`src/rtl/data_cache.sv`:
```
// Direct-mapped write-back, write-allocate data cache: 8 lines x 4 bytes, 3-bit tags.
// Hits complete with no stall; misses write back a dirty victim, then fetch the block.
module data_cache (
    input  logic        CLK,
    input  logic        RESET,
    input  logic        READ,
    input  logic        WRITE,
    input  logic [7:0]  ADDRESS,
    input  logic [7:0]  WRITEDATA,
    output logic [7:0]  READDATA,
    output logic        BUSYWAIT,
    output logic        mem_read,
    output logic        mem_write,
    output logic [5:0]  mem_address,
    output logic [31:0] mem_writedata,
    input  logic [31:0] mem_readdata,
    input  logic        mem_busywait
);

    localparam int unsigned LINES     = 8;
    localparam int unsigned LINE_BITS = 32;
    localparam int unsigned TAG_W     = 3;
    localparam int unsigned IDX_W     = 3;
    localparam int unsigned OFF_W     = 2;
    localparam int unsigned BYTE_W    = 8;
    localparam int unsigned MADDR_W   = TAG_W + IDX_W;

    typedef enum logic [1:0] {
        IDLE      = 2'd0,
        WRITEBACK = 2'd1,
        FETCH     = 2'd2
    } state_e;

    state_e                 state_q, state_d;
    logic [LINE_BITS-1:0]   data_q [LINES];
    logic [LINE_BITS-1:0]   data_d [LINES];
    logic [TAG_W-1:0]       tag_q  [LINES];
    logic [TAG_W-1:0]       tag_d  [LINES];
    logic [LINES-1:0]       valid_q, valid_d;
    logic [LINES-1:0]       dirty_q, dirty_d;
    logic                   mem_read_q, mem_read_d;
    logic                   mem_write_q, mem_write_d;
    logic [MADDR_W-1:0]     mem_address_q, mem_address_d;
    logic [LINE_BITS-1:0]   mem_writedata_q, mem_writedata_d;

    logic [TAG_W-1:0]       addr_tag;
    logic [IDX_W-1:0]       addr_idx;
    logic [OFF_W-1:0]       addr_off;
    logic [4:0]             byte_lsb;
    logic                   req;
    logic                   hit;
    logic                   idle_hit;

    assign addr_tag = ADDRESS[7:5];
    assign addr_idx = ADDRESS[4:2];
    assign addr_off = ADDRESS[1:0];
    assign byte_lsb = {addr_off, 3'b000};
    assign req      = READ | WRITE;
    assign hit      = valid_q[addr_idx] && (tag_q[addr_idx] == addr_tag);
    assign idle_hit = (state_q == IDLE) && hit;

    // CPU-facing outputs are combinational so hits never stall; simultaneous READ/WRITE acts as WRITE.
    assign BUSYWAIT = req && !idle_hit;
    assign READDATA = (idle_hit && READ && !WRITE) ? data_q[addr_idx][byte_lsb +: BYTE_W]
                                                   : BYTE_W'(0);

    assign mem_read      = mem_read_q;
    assign mem_write     = mem_write_q;
    assign mem_address   = mem_address_q;
    assign mem_writedata = mem_writedata_q;

    // Next-state, array update and next memory-request values.
    always_comb begin
        state_d         = state_q;
        data_d          = data_q;
        tag_d           = tag_q;
        valid_d         = valid_q;
        dirty_d         = dirty_q;
        mem_read_d      = 1'b0;
        mem_write_d     = 1'b0;
        mem_address_d   = MADDR_W'(0);
        mem_writedata_d = LINE_BITS'(0);

        case (state_q)
            IDLE: begin
                if (req) begin
                    if (hit) begin
                        if (WRITE) begin
                            data_d[addr_idx][byte_lsb +: BYTE_W] = WRITEDATA;
                            dirty_d[addr_idx]                    = 1'b1;
                        end
                    end else if (valid_q[addr_idx] && dirty_q[addr_idx]) begin
                        state_d = WRITEBACK;
                    end else begin
                        state_d = FETCH;
                    end
                end
            end
            WRITEBACK: begin
                if (!mem_busywait) begin
                    state_d = FETCH;
                end
            end
            FETCH: begin
                if (!mem_busywait) begin
                    data_d[addr_idx]  = mem_readdata;
                    tag_d[addr_idx]   = addr_tag;
                    valid_d[addr_idx] = 1'b1;
                    dirty_d[addr_idx] = 1'b0;
                    state_d           = IDLE;
                end
            end
            default: state_d = IDLE;
        endcase

        // Memory request outputs follow the state being entered, so they register with it.
        case (state_d)
            WRITEBACK: begin
                mem_write_d     = 1'b1;
                mem_address_d   = {tag_q[addr_idx], addr_idx};
                mem_writedata_d = data_q[addr_idx];
            end
            FETCH: begin
                mem_read_d    = 1'b1;
                mem_address_d = {addr_tag, addr_idx};
            end
            default: ;
        endcase
    end

    always_ff @(posedge CLK or posedge RESET) begin
        if (RESET) begin
            state_q         <= IDLE;
            valid_q         <= LINES'(0);
            dirty_q         <= LINES'(0);
            mem_read_q      <= 1'b0;
            mem_write_q     <= 1'b0;
            mem_address_q   <= MADDR_W'(0);
            mem_writedata_q <= LINE_BITS'(0);
        end else begin
            state_q         <= state_d;
            valid_q         <= valid_d;
            dirty_q         <= dirty_d;
            mem_read_q      <= mem_read_d;
            mem_write_q     <= mem_write_d;
            mem_address_q   <= mem_address_d;
            mem_writedata_q <= mem_writedata_d;
        end
    end

    // Line data and tags are qualified by valid, so they need no reset.
    always_ff @(posedge CLK) begin
        data_q <= data_d;
        tag_q  <= tag_d;
    end

endmodule

```
`config.mk`:
```
export PLATFORM = ihp-sg13g2
export DESIGN_NAME = data_cache
export DESIGN_NICKNAME = d
export VERILOG_FILES = /design/src/rtl/data_cache.sv
export SDC_FILE = /design/constraint.sdc
export NUM_CORES = 1
export LEC_CHECK = 0
export ABC_AREA = 1
export BUFFER_PORTS_ARGS = -buffer_cell sg13g2_buf_4
export CAP_MARGIN = 20
export CELL_PAD_IN_SITES_DETAIL_PLACEMENT = 1
export CELL_PAD_IN_SITES_GLOBAL_PLACEMENT = 2
export CORE_UTILIZATION = 36
export DETAILED_ROUTE_END_ITERATION = 10
export GPL_TIMING_DRIVEN = 0
export PLACE_DENSITY = 0.81
export SETUP_SLACK_MARGIN = 0.15
export SKIP_LAST_GASP = 1
export SYNTH_ARGS = -nofsm -noshare
export SYNTH_HDL_FRONTEND = slang
export SYNTH_SLANG_ARGS = --single-unit
```
`constraint.sdc`:
```
create_clock -name CLK -period 1.5 [get_ports CLK]
set_input_delay 0.3 -clock CLK [delete_from_list [all_inputs] [get_ports CLK]]
set_output_delay 0.3 -clock CLK [all_outputs]
set_load 0.01 [all_outputs]
```
`ihp-sg13g2_excerpts/config.mk`:
```
# Excerpt of ihp-sg13g2/config.mk
# A value set with ?= is a default, which the design's own settings replace.
export DONT_USE_CELLS += \
sg13g2_lgcp_1 \
sg13g2_sighold \
sg13g2_slgcp_1 \
sg13g2_dfrbp_2
export CORE_MARGIN ?= 17.5
export PLACE_DENSITY ?= 0.65
export MIN_ROUTING_LAYER    ?= Metal2
export MAX_ROUTING_LAYER    ?= Metal5
```
`ihp-sg13g2_excerpts/tech.lef`:
```
# Excerpt of ihp-sg13g2/lef/sg13g2_tech.lef
LAYER Metal2
  TYPE ROUTING ;
  DIRECTION VERTICAL ;
  PITCH 0.48 ;
  WIDTH 0.20 ;
END Metal2
LAYER Metal3
  TYPE ROUTING ;
  DIRECTION HORIZONTAL ;
  PITCH 0.42 ;
  WIDTH 0.20 ;
END Metal3
LAYER Metal4
  TYPE ROUTING ;
  DIRECTION VERTICAL ;
  PITCH 0.48 ;
  WIDTH 0.20 ;
END Metal4
LAYER Metal5
  TYPE ROUTING ;
  DIRECTION HORIZONTAL ;
  PITCH 0.42 ;
  WIDTH 0.20 ;
END Metal5
# Excerpt of ihp-sg13g2/lef/sg13g2_stdcell.lef
SITE CoreSite
  CLASS CORE ;
  SIZE 0.48 BY 3.78 ;
END CoreSite
```
`ihp-sg13g2_excerpts/setRC.tcl`:
```
# Excerpt of ihp-sg13g2/setRC.tcl
# Resistance in kohm and capacitance in pF, per um of wire. Final timing uses extracted values instead.
set_layer_rc -layer Metal2 -resistance 2.53519E-03 -capacitance 1.69121E-04
set_layer_rc -layer Metal3 -resistance 1.54329E-03 -capacitance 1.82832E-04
set_layer_rc -layer Metal4 -resistance 6.31424E-04 -capacitance 1.66454E-04
set_layer_rc -layer Metal5 -resistance 6.84051E-04 -capacitance 8.57431E-05
set_wire_rc -signal -resistance 2.07259E-03 -capacitance 1.73072E-04
set_wire_rc -clock -resistance 2.48603E-03 -capacitance 1.44812E-04
```
`ihp-sg13g2_excerpts/cells.lib`:
```
/* An excerpt, not the whole library; the values are those that the flow read. Cells: for some kinds
   of gate, the type with the most instances after synthesis of the first run. Some cells of the
   worst setup path after layout of the first run are included. Delay tables are given for some arcs
   of that path, cut to the rows and columns near its slews and loads. Where several tables fit an
   arc's edges, the slowest sets its delay; tables that set no delay on this path are left out.
   Everything else is left out. */
/* ihp-sg13g2/lib/sg13g2_stdcell_typ_1p20V_25C.lib */
library (sg13g2_stdcell_typ_1p20V_25C) {
  delay_model : table_lookup;
  capacitive_load_unit (1,pf);
  leakage_power_unit : "1pW";
  time_unit : "1ns";
  voltage_unit : "1V";
  nom_temperature : 25;
  nom_voltage : 1.2;
  operating_conditions (sg13g2_stdcell_typ_1p20V_25C) {
    process : 1;
    temperature : 25;
    voltage : 1.2;
  }
  lu_table_template (TIMING_DELAY_7x7ds1) {
    variable_1 : input_net_transition;
    variable_2 : total_output_net_capacitance;
  }
  cell (sg13g2_a21oi_1) {
    area : 9.072;
    cell_leakage_power : 114.477;
    pin (Y) {
      direction : "output";
      function : "!((A1*A2)+B1)";
    }
    pin (A1) {
      direction : "input";
      capacitance : 0.00301392;
    }
    pin (A2) {
      direction : "input";
      capacitance : 0.00304949;
    }
    pin (B1) {
      direction : "input";
      capacitance : 0.00287829;
    }
  }
  cell (sg13g2_a22oi_1) {
    area : 10.8486;
    pin (Y) {
      direction : "output";
      function : "!((A1*A2)+(B1*B2))";
      timing () {
        related_pin : "A1";
        timing_sense : negative_unate;
        timing_type : combinational;
        when : "(A2 * B1)";
        cell_fall (TIMING_DELAY_7x7ds1) {
          index_1 ("0.0186, 0.0966");
          index_2 ("0.001, 0.0234, 0.039");
          values ( \
            "0.0444888, 0.13967, 0.203851", \
            "0.0760862, 0.181709, 0.246306" \
          );
        }
      }
    }
    pin (A1) {
      direction : "input";
      capacitance : 0.00310361;
    }
    pin (A2) {
      direction : "input";
      capacitance : 0.00309569;
    }
    pin (B1) {
      direction : "input";
      capacitance : 0.00303787;
    }
    pin (B2) {
      direction : "input";
      capacitance : 0.00301539;
    }
  }
  cell (sg13g2_and2_1) {
    area : 9.072;
    pin (X) {
      direction : "output";
      function : "(A*B)";
      timing () {
        related_pin : "A";
        timing_sense : positive_unate;
        timing_type : combinational;
        cell_fall (TIMING_DELAY_7x7ds1) {
          index_1 ("0.0186, 0.0966");
          index_2 ("0.001, 0.0234");
          values ( \
            "0.0563805, 0.112298", \
            "0.0899375, 0.147249" \
          );
        }
      }
    }
    pin (A) {
      direction : "input";
      capacitance : 0.00254256;
    }
    pin (B) {
      direction : "input";
      capacitance : 0.00253612;
    }
  }
  cell (sg13g2_buf_16) {
    area : 45.36;
    pin (X) {
      direction : "output";
      function : "A";
      timing () {
        related_pin : "A";
        timing_sense : positive_unate;
        timing_type : combinational;
        cell_rise (TIMING_DELAY_7x7ds1) {
          index_1 ("0.0186, 0.0966");
          index_2 ("0.001, 0.3744, 0.624");
          values ( \
            "0.0559696, 0.129942, 0.174003", \
            "0.09361, 0.168776, 0.212744" \
          );
        }
      }
    }
    pin (A) {
      direction : "input";
      capacitance : 0.0170499;
    }
  }
  cell (sg13g2_dfrbpq_1) {
    area : 48.9888;
    cell_leakage_power : 510.516;
    pin (Q) {
      direction : "output";
      function : "IQ";
    }
    pin (CLK) {
      direction : "input";
      capacitance : 0.00276968;
    }
    pin (D) {
      direction : "input";
      capacitance : 0.00141962;
    }
    pin (RESET_B) {
      direction : "input";
      capacitance : 0.00508666;
    }
    ff (IQ,IQN) {
      clear : "RESET_B'";
      clocked_on : "CLK";
      next_state : "D";
    }
  }
  cell (sg13g2_nand2_1) {
    area : 7.2576;
    cell_leakage_power : 81.2456;
    pin (Y) {
      direction : "output";
      function : "!(A*B)";
    }
    pin (A) {
      direction : "input";
      capacitance : 0.00288593;
    }
    pin (B) {
      direction : "input";
      capacitance : 0.00297812;
    }
  }
  cell (sg13g2_nand2_2) {
    area : 10.8864;
    pin (Y) {
      direction : "output";
      function : "!(A*B)";
      timing () {
        related_pin : "B";
        timing_sense : negative_unate;
        timing_type : combinational;
        cell_fall (TIMING_DELAY_7x7ds1) {
          index_1 ("0.0186, 0.0966");
          index_2 ("0.001, 0.0468, 0.078");
          values ( \
            "0.0335398, 0.133185, 0.199677", \
            "0.0573555, 0.170153, 0.237361" \
          );
        }
      }
    }
    pin (A) {
      direction : "input";
      capacitance : 0.00559162;
    }
    pin (B) {
      direction : "input";
      capacitance : 0.00571313;
    }
  }
  cell (sg13g2_nor2_1) {
    area : 7.2576;
    cell_leakage_power : 82.9235;
    pin (Y) {
      direction : "output";
      function : "!(A+B)";
    }
    pin (A) {
      direction : "input";
      capacitance : 0.00304068;
    }
    pin (B) {
      direction : "input";
      capacitance : 0.00291906;
    }
  }
  cell (sg13g2_nor2_2) {
    area : 10.8864;
    pin (Y) {
      direction : "output";
      function : "!(A+B)";
      timing () {
        related_pin : "B";
        timing_sense : negative_unate;
        timing_type : combinational;
        cell_rise (TIMING_DELAY_7x7ds1) {
          index_1 ("0.0186, 0.0966, 0.174");
          index_2 ("0.001, 0.0234, 0.039");
          values ( \
            "0.0310609, 0.0993172, 0.144975", \
            "0.0515849, 0.133242, 0.179925", \
            "0.062146, 0.161613, 0.212425" \
          );
        }
      }
    }
    pin (A) {
      direction : "input";
      capacitance : 0.00580332;
    }
    pin (B) {
      direction : "input";
      capacitance : 0.00560432;
    }
  }
}
```
## Cells and area after synthesis of the first run, for the excerpt's cell types

Cells by type:

| cell | number | area (µm²) |
|---|---|---|
| dfrbpq_1 | 336 | 16,460.2 |
| nand2_1 | 329 | 2,387.8 |
| nor2_1 | 262 | 1,901.5 |
| a21oi_1 | 230 | 2,086.6 |
| a22oi_1 | 95 | 1,030.6 |
| nor2_2 | 8 | 87.1 |
| nand2_2 | 5 | 54.4 |
| and2_1 | 5 | 45.4 |
| types not in the excerpt (20) | 663 | 6,025.6 |
| all cells | 1,933 | 30,079.2 |

## Cell delays on the worst setup path of the routed design of the first run

Loads are pin plus wire capacitance. Wire resistance can move a delay away from a plain table lookup.

- Path kind: input to output
- Input arrival: 0.3000 ns

Arc by arc:

| cell | arc | transitions | input wire delay (ns) | input transition (ns) | fanout | load capacitance (pF) | arc delay (ns) |
|---|---|---|---|---|---|---|---|
| buf_16 | A->X | rise->rise | 0.0002 | 0.0004 | 7 | 0.0446 | 0.0554 |
| nand2_2 | B->Y | rise->fall | 0.0011 | 0.0237 | 2 | 0.0133 | 0.0620 |
| nor2_2 | B->Y | fall->rise | 0.0001 | 0.0507 | 2 | 0.0339 | 0.1436 |
| buf_1 | A->X | rise->rise | 0.0013 | 0.1542 | 1 | 0.0149 | 0.1398 |
| buf_1 | A->X | rise->rise | 0.0003 | 0.0710 | 1 | 0.0109 | 0.1012 |
| buf_1 | A->X | rise->rise | 0.0002 | 0.0538 | 1 | 0.0043 | 0.0744 |
| buf_1 | A->X | rise->rise | 0.0000 | 0.0284 | 1 | 0.0035 | 0.0612 |
| buf_1 | A->X | rise->rise | 0.0000 | 0.0244 | 1 | 0.0072 | 0.0704 |
| buf_1 | A->X | rise->rise | 0.0001 | 0.0384 | 1 | 0.0086 | 0.0805 |
| buf_1 | A->X | rise->rise | 0.0001 | 0.0442 | 1 | 0.0034 | 0.0678 |
| buf_2 | A->X | rise->rise | 0.0000 | 0.0248 | 1 | 0.0102 | 0.0731 |
| buf_8 | A->X | rise->rise | 0.0001 | 0.0319 | 2 | 0.0336 | 0.0748 |
| buf_16 | A->X | rise->rise | 0.0012 | 0.0297 | 7 | 0.0887 | 0.0773 |
| buf_2 | A->X | rise->rise | 0.0035 | 0.0354 | 2 | 0.0253 | 0.1011 |
| a22oi_1 | A1->Y | rise->fall | 0.0006 | 0.0614 | 1 | 0.0032 | 0.0717 |
| and2_1 | A->X | fall->fall | 0.0000 | 0.0533 | 1 | 0.0071 | 0.0867 |
| and4_1 | B->X | fall->fall | 0.0001 | 0.0332 | 2 | 0.0309 | 0.1502 |
| nor2_2 | B->Y | fall->rise | 0.0011 | 0.1043 | 1 | 0.0169 | 0.1118 |
| nor2_2 | B->Y | rise->fall | 0.0004 | 0.1049 | 1 | 0.0190 | 0.0797 |
| a21oi_2 | A1->Y | fall->rise | 0.0004 | 0.0554 | 1 | 0.0357 | 0.1590 |
| buf_8 | A->X | rise->rise | 0.0019 | 0.1744 | 1 | 0.0147 | 0.1239 |

- Arrival: 2.2788 ns
- Data required time: 1.2000 ns
- Slack: -1.0788 ns

==> results of run 1 <==
==> worst max-delay path, cell delays in order <==
cell,delay [ps]
sg13g2_buf_16,60
sg13g2_nand2_2,60
sg13g2_nor2_2,140
sg13g2_buf_1,140
sg13g2_buf_1,100
sg13g2_buf_1,70
sg13g2_buf_1,60
sg13g2_buf_1,70
sg13g2_buf_1,80
sg13g2_buf_1,70
sg13g2_buf_2,70
sg13g2_buf_8,70
sg13g2_buf_16,80
sg13g2_buf_2,100
sg13g2_a22oi_1,70
sg13g2_and2_1,90
sg13g2_and4_1,150
sg13g2_nor2_2,110
sg13g2_nor2_2,80
sg13g2_a21oi_2,160
sg13g2_buf_8,120
==> state kept, by name, summed over array words and instances (netlist names) <==
register,cells
dirty_q,8
mem_address,6
tag_q,24
valid_q,8
data_q,256
state_q,1
mem_read,1
mem_writedata,32
==> metrics by stage <==
stage                     hold slack, ps  util, %  instance area [um^2]
final                              178.0    56.74                 47020
after global routing               138.9    56.74                 47020
after CTS                          128.9    51.23                 42460
after detailed placement           279.5    43.30                 35880
after global placement             274.4    42.37                 35110
after floorplan                    264.3        -                 33690
==> final cells by class <==
cell class	count	area (um^2)	area share, %
sequential	336	16460	35.01
multi-input combinational	1229	12530	26.64
timing repair buffer	441	8760	18.63
buffer	157	3456	7.351
clock buffer	57	2586	5.499
tie	280	2032	4.322
inverter	210	1196	2.543
==> cells in the mapped netlist, drive strengths merged <==
master,n
a21o,1
a21oi,230
a221oi,8
a22oi,95
and2,5
and3,2
and4,9
buf,157
dfrbpq,336
inv,210
nand2,334
nand2b,99
nand3,63
nand3b,1
nand4,11
nor2,270
nor2b,28
nor3,1
nor4,12
o21ai,56
or2,4
tiehi,1
==> what timing repair did <==
item	in CTS	in global routing
setup buffers	137	100
hold endpoints to repair	0	0
pin swaps	47	65
gates resized for setup	431	445
setup endpoints to repair	344	342
==> cell usage in the layout (no fill, tap or decap), types with 12 or more instances in the layout <==
cell type          n
sg13g2_nand2b_1   97
sg13g2_nor2b_2    12
sg13g2_buf_1     175
sg13g2_buf_4     118
sg13g2_nor2b_1    16
sg13g2_inv_1     199
sg13g2_buf_8     138
sg13g2_nor2_1    111
sg13g2_nand3_1    63
sg13g2_a22oi_1    95
sg13g2_nand2_2   164
sg13g2_buf_2      44
sg13g2_tiehi     280
sg13g2_o21ai_1    56
sg13g2_nand2_1   170
sg13g2_nor4_2     12
sg13g2_a21oi_1    88
sg13g2_a21oi_2   142
sg13g2_dfrbpq_1  334
sg13g2_buf_16    180
sg13g2_nor2_2    159
==> worst max path at each step <==
stage	from	endpoint	slack, ps	cells past startpoint
3_3_place_gp	ADDRESS[4]	READDATA[5]	-1360	11
4_1_cts	ADDRESS[3]	READDATA[4]	-640	17
2_1_floorplan	ADDRESS[4]	data_q[110]	-110	19
6_report	ADDRESS[4]	READDATA[5]	-1080	21
5_1_grt	ADDRESS[4]	READDATA[1]	-1160	22
3_5_place_dp	ADDRESS[2]	READDATA[2]	-1920	15
==> power groups by stage <==
stage | logic [uW] | registers [uW] | clock network (uW)
2_1_floorplan | 4430 | 17400 | 0
5_1_grt | 10900 | 18000 | 8790
6_report | 10200 | 17800 | 8440
3_5_place_dp | 6890 | 17800 | 0
3_3_place_gp | 6420 | 17700 | 0
4_1_cts | 8330 | 17700 | 8440
==> routing by layer <==
| layer | global-route usage [%] | routed length (um) |
|---|---|---|
| Metal2 | 31.79 | 56150 |
| Metal3 | 19.70 | 46050 |
| Metal4 | 0.8096 | 7423 |
| Metal5 | 0 | 210 |
==> logic make-up after synthesis <==
| logic type | Yosys count |
|---|---|
| buffers and inverters | 367 |
| other | 1 |
| AND/OR/NAND/NOR | 839 |
| flip-flops | 336 |
| AO/OA/AOI/OAI | 390 |
==> impl_metrics.csv, run 1 <==
group,metric,value,unit
timing,finalHoldViolations,0,
timing,relSlewSlack,80.20,%
power,intPower,27000,uW
logic_synthesis,synth_largest_area_cell,"sg13g2_dfrbpq_1",
timing,final.setup_skew,9.340,ps
global_routing,initial_antenna_violation_count,0,
logic_synthesis,top_cell_type_s_share_of_synthesized_area,54.72,%
min_path,hold-path-cell-count,2,
power,power.switching_fraction,25.89,%
timing,timing.final.max_slew_violations,0,
power,power.net_switching,9435,uW
place,pre_cts_slack,-1915,ps
setup_path,worstRegToRegCells,29,
setup_path,worst_setup_path_start_kind,"primary input",
logic_synthesis,netlist_top_cells_area,"sg13g2_dfrbpq_1, sg13g2_nand2_1, sg13g2_a21oi_1, sg13g2_nor2_1, sg13g2_inv_1",
logic_synthesis,ys_types,28,
power,power.share.sequential,48.8,%
floorplan,start_util,36.30,%
cells_and_area,num-nets-final,2759,
place,place.gp.congestion,0.5180,
clocking,clock_sink_count,336,
logic_synthesis,dominant_combinational_cell_family_by_area_after_synthesis,"simple AND/OR/NAND/NOR gates",
min_path,timing.hold.worst.class,"in2reg",
clocking,cts.clk_slew.worst_paths,20,ps
cells_and_area,area_growth_syn_to_layout,56.30,%
timing,rsz0062_at_grt,"yes",
clocking,holdBufCountCts,0,
logic_synthesis,synth_simple_gate_area_share,22.18,%
outcome,violations,"setup timing",
floorplan,row_count,76,
setup_path,worstSetupPathType,"in2out",
floorplan,top_level_ports,102,
logic_synthesis,synthesis.yosys.warnings,1,
logic_synthesis,syn_avg_cell_area,15.56,um^2
logic_synthesis,yosysSeqAreaShare,54.72,%
logic_synthesis,ys_seq_elements,336,
floorplan,core_area,0.08287,mm^2
power,p_clk_share,23.2,%
timing,timing.final.ws_setup,-1079,ps
global_routing,grt_max_degree,9,
logic_synthesis,mapped_area,0.03008,mm^2
setup_path,crit-reg2reg-capture,"mem_address[3]",
drt,antenna_violating_nets_post_route,0,
clocking,clk-insertion-delay-late,290,ps
clocking,clock_tree.htree_level_count,3,
logic_synthesis,synth_compound_gate_area_share,12.48,%
min_path,worstHoldStart,"ADDRESS[4]",
setup_path,reg2reg_setup_slack,-840,ps
clocking,numCtsBuffers,51,
power,static-leakage-power,2.440,uW
setup_path,crit_path_end_kind,"primary output",
place,port_buffer_count,98,
floorplan,dieArea,0.1050,mm^2
timing,maximum_clock_frequency,387.8,MHz
clocking,clock_tree_from_tritoncts,"built",
power,peakVddDrop,27.31,mV
drt,route.vias.total,16620,
logic_synthesis,proportion_of_synthesized_area_in_mux_cells,0,%
timing,totalNegativeSetupSlack,-214320,ps
clocking,clk_root_buf,"sg13g2_buf_16",
floorplan,tap-cell-count,0,
setup_path,crit_fanout,7,
timing,fanout_violations,0,
floorplan,die_y,324.1,um
place,place_inst,2416,
drt,routed_wirelength_normalized_by_instance_count,40.53,um
logic_synthesis,post_synthesis_share_of_cell_area_spent_on_xor_and_xnor_gates,0,%
drt,post-route-drc-count,0,
run,max_cap_viol_count,0,
cells_and_area,final_cells,2710,
global_routing,grt_pass1_vias,16080,
timing,setup_viol,317,
drt,viasPerCell,6.131,
timing,finalCritPeriodShare,171.9,%
floorplan,die_width,324.1,um
cells_and_area,antennaDiodeCount,0,
global_routing,track_usage,12.76,%
drt,final_wirelength,109800,um
outcome,run_status,"finished, violations left",
power,pwr_density_cell,774.9,mW/mm^2
cells_and_area,drive_gt1_share,36.68,%
global_routing,grt_pass1_wl,145300,um
clocking,cts_buffer_depth,3,
global_routing,global_route.overflow_total,0,
power,power.combinational.fraction,28.1,%
min_path,holdPathEnd,"mem_address[2]",
cells_and_area,final.fill_count,5197,
power,report.power.total,36440,uW
drt,dr.first_iter.drc_count,1321,
setup_path,crit_arrival,2280,ps
logic_synthesis,synthesis.instances,1933,
setup_path,rr_startpoint,"tag_q[18]",
timing,finalCriticalPeriod,2579,ps
drt,drt_pass1_iterations,5,
place,detailed_place_hpwl,74640,um
timing,worst_tran_pin_value,496.4,ps
setup_path,worst_ep_required_time,1200,ps
Note: power is estimated with default switching activity, not from simulation.
==> inputs of run 2 (changes only) <==
SETUP_SLACK_MARGIN = 0.4   (was 0.15)
SKIP_LAST_GASP = not set   (was 1)
==> impl_metrics.csv, run 2 (synthesis gave the netlist of run 1 again) <==
group,metric,value,unit
timing,relSlewSlack,81.53,%
place,pre_cts_slack,-2011,ps
power,p_clk_share,23.4,%
drt,final_wirelength,108700,um
floorplan,start_util,36.30,%
setup_path,crit_fanout,7,
drt,post-route-drc-count,0,
timing,timing.final.max_slew_violations,0,
timing,setup_viol,316,
cells_and_area,largest_register_ff_count,256,
power,power.share.sequential,49.3,%
power,pwr_density_cell,792.3,mW/mm^2
clocking,clk-insertion-delay-late,290,ps
floorplan,dieArea,0.1050,mm^2
cells_and_area,largest-register,"data_q",
global_routing,global_route.overflow_total,0,
drt,drt_pass1_iterations,5,
timing,fanout_violations,0,
timing,timing.final.ws_setup,-1040,ps
timing,rsz0062_at_grt,"yes",
setup_path,timing.critical_path.slowest_stage_cell,"sg13g2_buf_4",
floorplan,row_count,76,
setup_path,slowest_delay,130,ps
place,detailed_place_hpwl,74390,um
outcome,run_status,"finished, violations left",
drt,route.vias.total,16480,
power,power.switching_fraction,25.70,%
cells_and_area,antennaDiodeCount,0,
clocking,numCtsBuffers,51,
cells_and_area,mostFrequentLayoutCell,"sg13g2_dfrbpq_1",
cells_and_area,layout.cells.most_common_list,"sg13g2_dfrbpq_1, sg13g2_tiehi, sg13g2_nand2_1",
cells_and_area,num-nets-final,2742,
cells_and_area,area_growth_syn_to_layout,51.00,%
drt,viasPerCell,6.119,
clocking,clk_root_buf,"sg13g2_buf_16",
global_routing,track_usage,13.14,%
place,place_inst,2416,
clocking,clock_tree_from_tritoncts,"built",
power,peakVddDrop,26.81,mV
global_routing,grt_max_degree,9,
min_path,timing.hold.worst.class,"in2reg",
cells_and_area,drive_gt1_share,32.90,%
timing,finalCritPeriodShare,169.3,%
timing,finalCriticalPeriod,2540,ps
floorplan,top_level_ports,102,
global_routing,grt_pass1_wl,149000,um
drt,antenna_violating_nets_post_route,0,
setup_path,worst_setup_path_start_kind,"primary input",
floorplan,die_width,324.1,um
floorplan,die_y,324.1,um
timing,finalHoldViolations,0,
setup_path,worstSetupPathType,"in2reg",
timing,worst_tran_pin_value,463.1,ps
global_routing,grt_pass1_vias,16360,
setup_path,timing.critical_path.mode_cell,"sg13g2_buf_1",
clocking,cts.clk_slew.worst_paths,30,ps
clocking,clock_sink_count,336,
setup_path,crit_path_end_kind,"flop",
clocking,cts_buffer_depth,3,
outcome,violations,"setup timing",
run,max_cap_viol_count,0,
setup_path,worst_ep_required_time,1670,ps
power,intPower,26740,uW
place,place.gp.congestion,0.5075,
power,static-leakage-power,2.502,uW
floorplan,core_area,0.08287,mm^2
place,port_buffer_count,98,
timing,maximum_clock_frequency,393.7,MHz
cells_and_area,final.fill_count,5308,
drt,routed_wirelength_normalized_by_instance_count,40.35,um
power,power.net_switching,9250,uW
timing,final.setup_skew,8.056,ps
global_routing,initial_antenna_violation_count,0,
floorplan,tap-cell-count,0,
clocking,clock_tree.htree_level_count,3,
cells_and_area,final_cells,2693,
drt,dr.first_iter.drc_count,1228,
setup_path,crit_arrival,2710,ps
power,power.combinational.fraction,27.3,%
## run 2: changes by cell type in the layout (fill, tap and decap cells not counted), sizes merged
cell and change:
buf -17
## run 2: worst max-delay path: cells and delay by family
| family | cells | cell delay, ps |
|---|---|---|
| buffers and inverters | 28 | 2060 |
| and+or+nand+nor | 7 | 360 |
## run 2: power by group through the flow
stage | Combinational, uW | Sequential, uW | Clock, uW
after global routing | 10500 | 17900 | 8750
final | 9830 | 17700 | 8430
after floorplan | 4450 | 17400 | 0
after CTS | 8970 | 17700 | 8420
after detailed placement | 6880 | 17800 | 0
after global placement | 6420 | 17700 | 0
## run 2: layout make-up
cell class / count / area [um^2] / area share, %
Timing Repair Buffer: 424 / 7419 / 16.33
Buffer: 157 / 3607 / 7.941
Tie cell: 280 / 2032 / 4.474
Multi-Input combinational cell: 1229 / 12120 / 26.67
Inverter: 210 / 1199 / 2.640
Clock buffer: 57 / 2586 / 5.692
Sequential cell: 336 / 16460 / 36.25
## run 2: path summary, 6_finish.rpt
| kind | from | to | slack, ps | depth (start not counted) |
|---|---|---|---|---|
| setup / recovery | ADDRESS[2] | mem_address[3] | -1040 | 35 |
| hold / removal | ADDRESS[4] | mem_address[2] | 180 | 2 |
| setup reg to reg | tag_q[9] | mem_address[3] | -910 | 30 |
| hold reg to reg | data_q[219] | data_q[219] | 280 | 2 |
| max in group asynchronous | RESET | mem_writedata[0] | 170 | 6 |
| min in group asynchronous | RESET | valid_q[7] | 480 | 3 |
## run 2: timing repair
item                                    in CTS  in global routing
setup buffers                              198                 22
hold buffers                                 0                  0
endpoints found under the setup margin     369                369
pin swaps                                   60                 24
gates resized for setup                    570                120
cloned                                       0                  0
## run 2: metrics by stage
| stage | power (uW) | hold WS, ps | TNS, ps | cell area, um^2 | utilization, % |
|---|---|---|---|---|---|
| floorplan | 21880 | 263.6 | -20760 | 33750 | - |
| global placement | 24080 | 273.2 | -238800 | 35170 | 42.44 |
| detailed placement | 24640 | 278.7 | -401730 | 35940 | 43.37 |
| CTS | 35060 | 129.5 | -98230 | 44580 | 53.79 |
| global route | 37190 | 120.3 | -191370 | 45420 | 54.81 |
| finish | 35990 | 177.2 | -171890 | 45420 | 54.81 |
## run 2: layer usage
layer   vias up  routed length, um  part of all wire (%)  GRT usage (%)
Metal5        -                299                  0.28        0.07436
Metal2     7943              54100                    50          32.99
Metal1     7752                  -                     -              -
Metal3      760              46250                    43          19.99
Metal4       24               8020                   7.4         0.9022
==> inputs of run 3 (changes only) <==
CELL_PAD_IN_SITES_DETAIL_PLACEMENT = not set   (was 1)
CELL_PAD_IN_SITES_GLOBAL_PLACEMENT = not set   (was 2)
CORE_UTILIZATION = 50   (was 36)
PLACE_DENSITY = 0.77   (was 0.81)
==> impl_metrics.csv, run 3 (synthesis gave the netlist of run 1 again) <==
group,metric,value,unit
drt,routed_wirelength_normalized_by_instance_count,46.61,um
power,pwr_density_cell,801.0,mW/mm^2
clocking,holdBufCountCts,0,
run,max_cap_viol_count,0,
outcome,run_status,"finished, violations left",
setup_path,worstSetupPathType,"in2reg",
setup_path,worstRegToRegCells,19,
place,place.gp.congestion,0.4955,
clocking,clk_root_buf,"sg13g2_buf_8",
timing,rsz0062_at_grt,"yes",
cells_and_area,largest_register_ff_count,256,
global_routing,grt_pass1_wl,149700,um
drt,route.vias.total,19580,
cells_and_area,mostFrequentLayoutCell,"sg13g2_dfrbpq_1",
min_path,hold-path-cell-count,2,
timing,relSlewSlack,86.20,%
clocking,clock_tree_from_tritoncts,"built",
floorplan,row_count,64,
timing,finalCritPeriodShare,155.8,%
timing,fanout_violations,0,
drt,routed-wl-metal4,27090,um
timing,maximum_clock_frequency,428.0,MHz
timing,timing.final.ws_setup,-836.5,ps
floorplan,die_width,280.3,um
clocking,clock_sink_count,336,
power,static-leakage-power,1.334,uW
min_path,holdPathEnd,"mem_address[2]",
cells_and_area,layout.cells.most_common_list,"sg13g2_dfrbpq_1, sg13g2_tiehi, sg13g2_buf_16",
global_routing,initial_antenna_violation_count,0,
setup_path,worst_setup_path_start_kind,"primary input",
global_routing,track_usage,17.54,%
floorplan,top_level_ports,102,
timing,setup_viol,313,
min_path,worstHoldStart,"ADDRESS[4]",
place,detailed_place_hpwl,64480,um
drt,final_wirelength,127200,um
timing,final.setup_skew,12.49,ps
drt,viasPerCell,7.176,
clocking,clk-insertion-delay-late,340,ps
floorplan,die_y,280.3,um
outcome,violations,"setup timing",
setup_path,crit-reg2reg-capture,"data_q[42]",
setup_path,rr_startpoint,"tag_q[8]",
timing,finalCriticalPeriod,2337,ps
timing,worst_tran_pin_value,346.0,ps
setup_path,crit_path_end_kind,"flop",
timing,final.hold.worst_slack,130.8,ps
power,report.power.total,38980,uW
global_routing,grt_pass1_vias,17060,
clocking,clock_tree.htree_level_count,3,
setup_path,crit_arrival,2560,ps
drt,metal2_length,51910,um
cells_and_area,largest-register,"data_q",
floorplan,start_util,50.80,%
min_path,timing.hold.worst.class,"in2reg",
setup_path,worst_ep_required_time,1720,ps
cells_and_area,num-nets-final,2777,
drt,antenna_violating_nets_post_route,0,
cells_and_area,antennaDiodeCount,0,
floorplan,tap-cell-count,0,
timing,timing.final.max_slew_violations,0,
global_routing,grt_max_degree,9,
power,peakVddDrop,25.64,mV
drt,drt_pass1_iterations,5,
setup_path,crit_fanout,8,
floorplan,core_area,0.05922,mm^2
drt,metal3_wirelength,46200,um
clocking,cts.clk_slew.worst_paths,30,ps
cells_and_area,drive_gt1_share,40.32,%
drt,post-route-drc-count,0,
clocking,numCtsBuffers,51,
setup_path,reg2reg_setup_slack,-680,ps
clocking,cts_buffer_depth,3,
floorplan,dieArea,0.07856,mm^2
timing,finalHoldViolations,0,
place,port_buffer_count,98,
drt,dr.first_iter.drc_count,2803,
cells_and_area,area_growth_syn_to_layout,61.76,%
global_routing,global_route.overflow_total,0,
-- run 3: cell count changes in the layout (fill, tap and decap cells not counted), sizes merged --
cell / change
buf: +35
-- run 3: worst max-delay path by stage --
stage,endpoint,cells after the start,from
final,mem_writedata[14],26,ADDRESS[3]
after global routing,READDATA[3],16,ADDRESS[2]
after CTS,READDATA[3],17,ADDRESS[2]
after detailed placement,READDATA[4],14,ADDRESS[2]
after global placement,READDATA[5],11,ADDRESS[4]
after floorplan,data_q[110],19,ADDRESS[4]
-- run 3: metrics by stage --
| stage | TNS [ps] | instance area [um^2] | util [%] | cells | worst slack, ps |
|---|---|---|---|---|---|
| 2_1_floorplan | -20760 | 33750 | - | 2212 | -106.2 |
| 3_3_place_gp | -181860 | 35170 | 59.39 | 2310 | -1112 |
| 6_report | -183600 | 48660 | 82.17 | 2728 | -836.5 |
| 5_1_grt | -191190 | 48660 | 82.17 | 2728 | -877.2 |
| 3_5_place_dp | -364670 | 35940 | 60.69 | 2416 | -1713 |
| 4_1_cts | -105530 | 46150 | 77.93 | 2661 | -596.7 |
-- run 3: area by class of cell --
class                           instances  area, um^2
Buffer                                157        3689
Clock buffer                           57        2390
Fill cell                            1585       10560
Inverter                              210        1199
Multi-Input combinational cell       1229       12770
Sequential cell                       336       16460
Tie cell                              280        2032
Timing Repair Buffer                  459       10120
-- run 3: metal layers --
layer   vias up  track usage (%)  part of all wire (%)
Metal1     7798                -                     -
Metal2     9138            40.91                    41
Metal3     2388            24.50                    36
Metal4      251            6.481                    21
Metal5        -           0.5315                   1.5
-- run 3: what timing repair did --
item / in CTS / in global routing
endpoints found under the hold margin: 0 / 0
setup buffers: 188 / 67
pin swaps: 72 / 72
gates resized for setup: 770 / 239
setup endpoints to repair: 361 / 368
-- run 3: worst max-delay path, cell delays in order --
cell and delay [ps]:
sg13g2_buf_16 60, sg13g2_inv_8 20, sg13g2_nand2_1 40, sg13g2_nor2_1 40, sg13g2_buf_2 120, sg13g2_buf_8 100, sg13g2_buf_8 100, sg13g2_buf_8 90
sg13g2_buf_8 110, sg13g2_a22oi_1 100, sg13g2_nand4_1 230, sg13g2_buf_4 150, sg13g2_buf_1 80, sg13g2_buf_1 80, sg13g2_buf_1 70, sg13g2_buf_1 70
sg13g2_buf_1 70, sg13g2_buf_1 80, sg13g2_buf_1 80, sg13g2_buf_2 80, sg13g2_buf_2 80, sg13g2_buf_2 70, sg13g2_buf_1 80, sg13g2_buf_1 80
sg13g2_buf_2 80, sg13g2_nor2b_2 90
-- run 3: where the power goes --
group	internal (uW)	switching [uW]
clock network	5070	2990
registers	16600	1570
logic	6280	6480
total	27900	11000
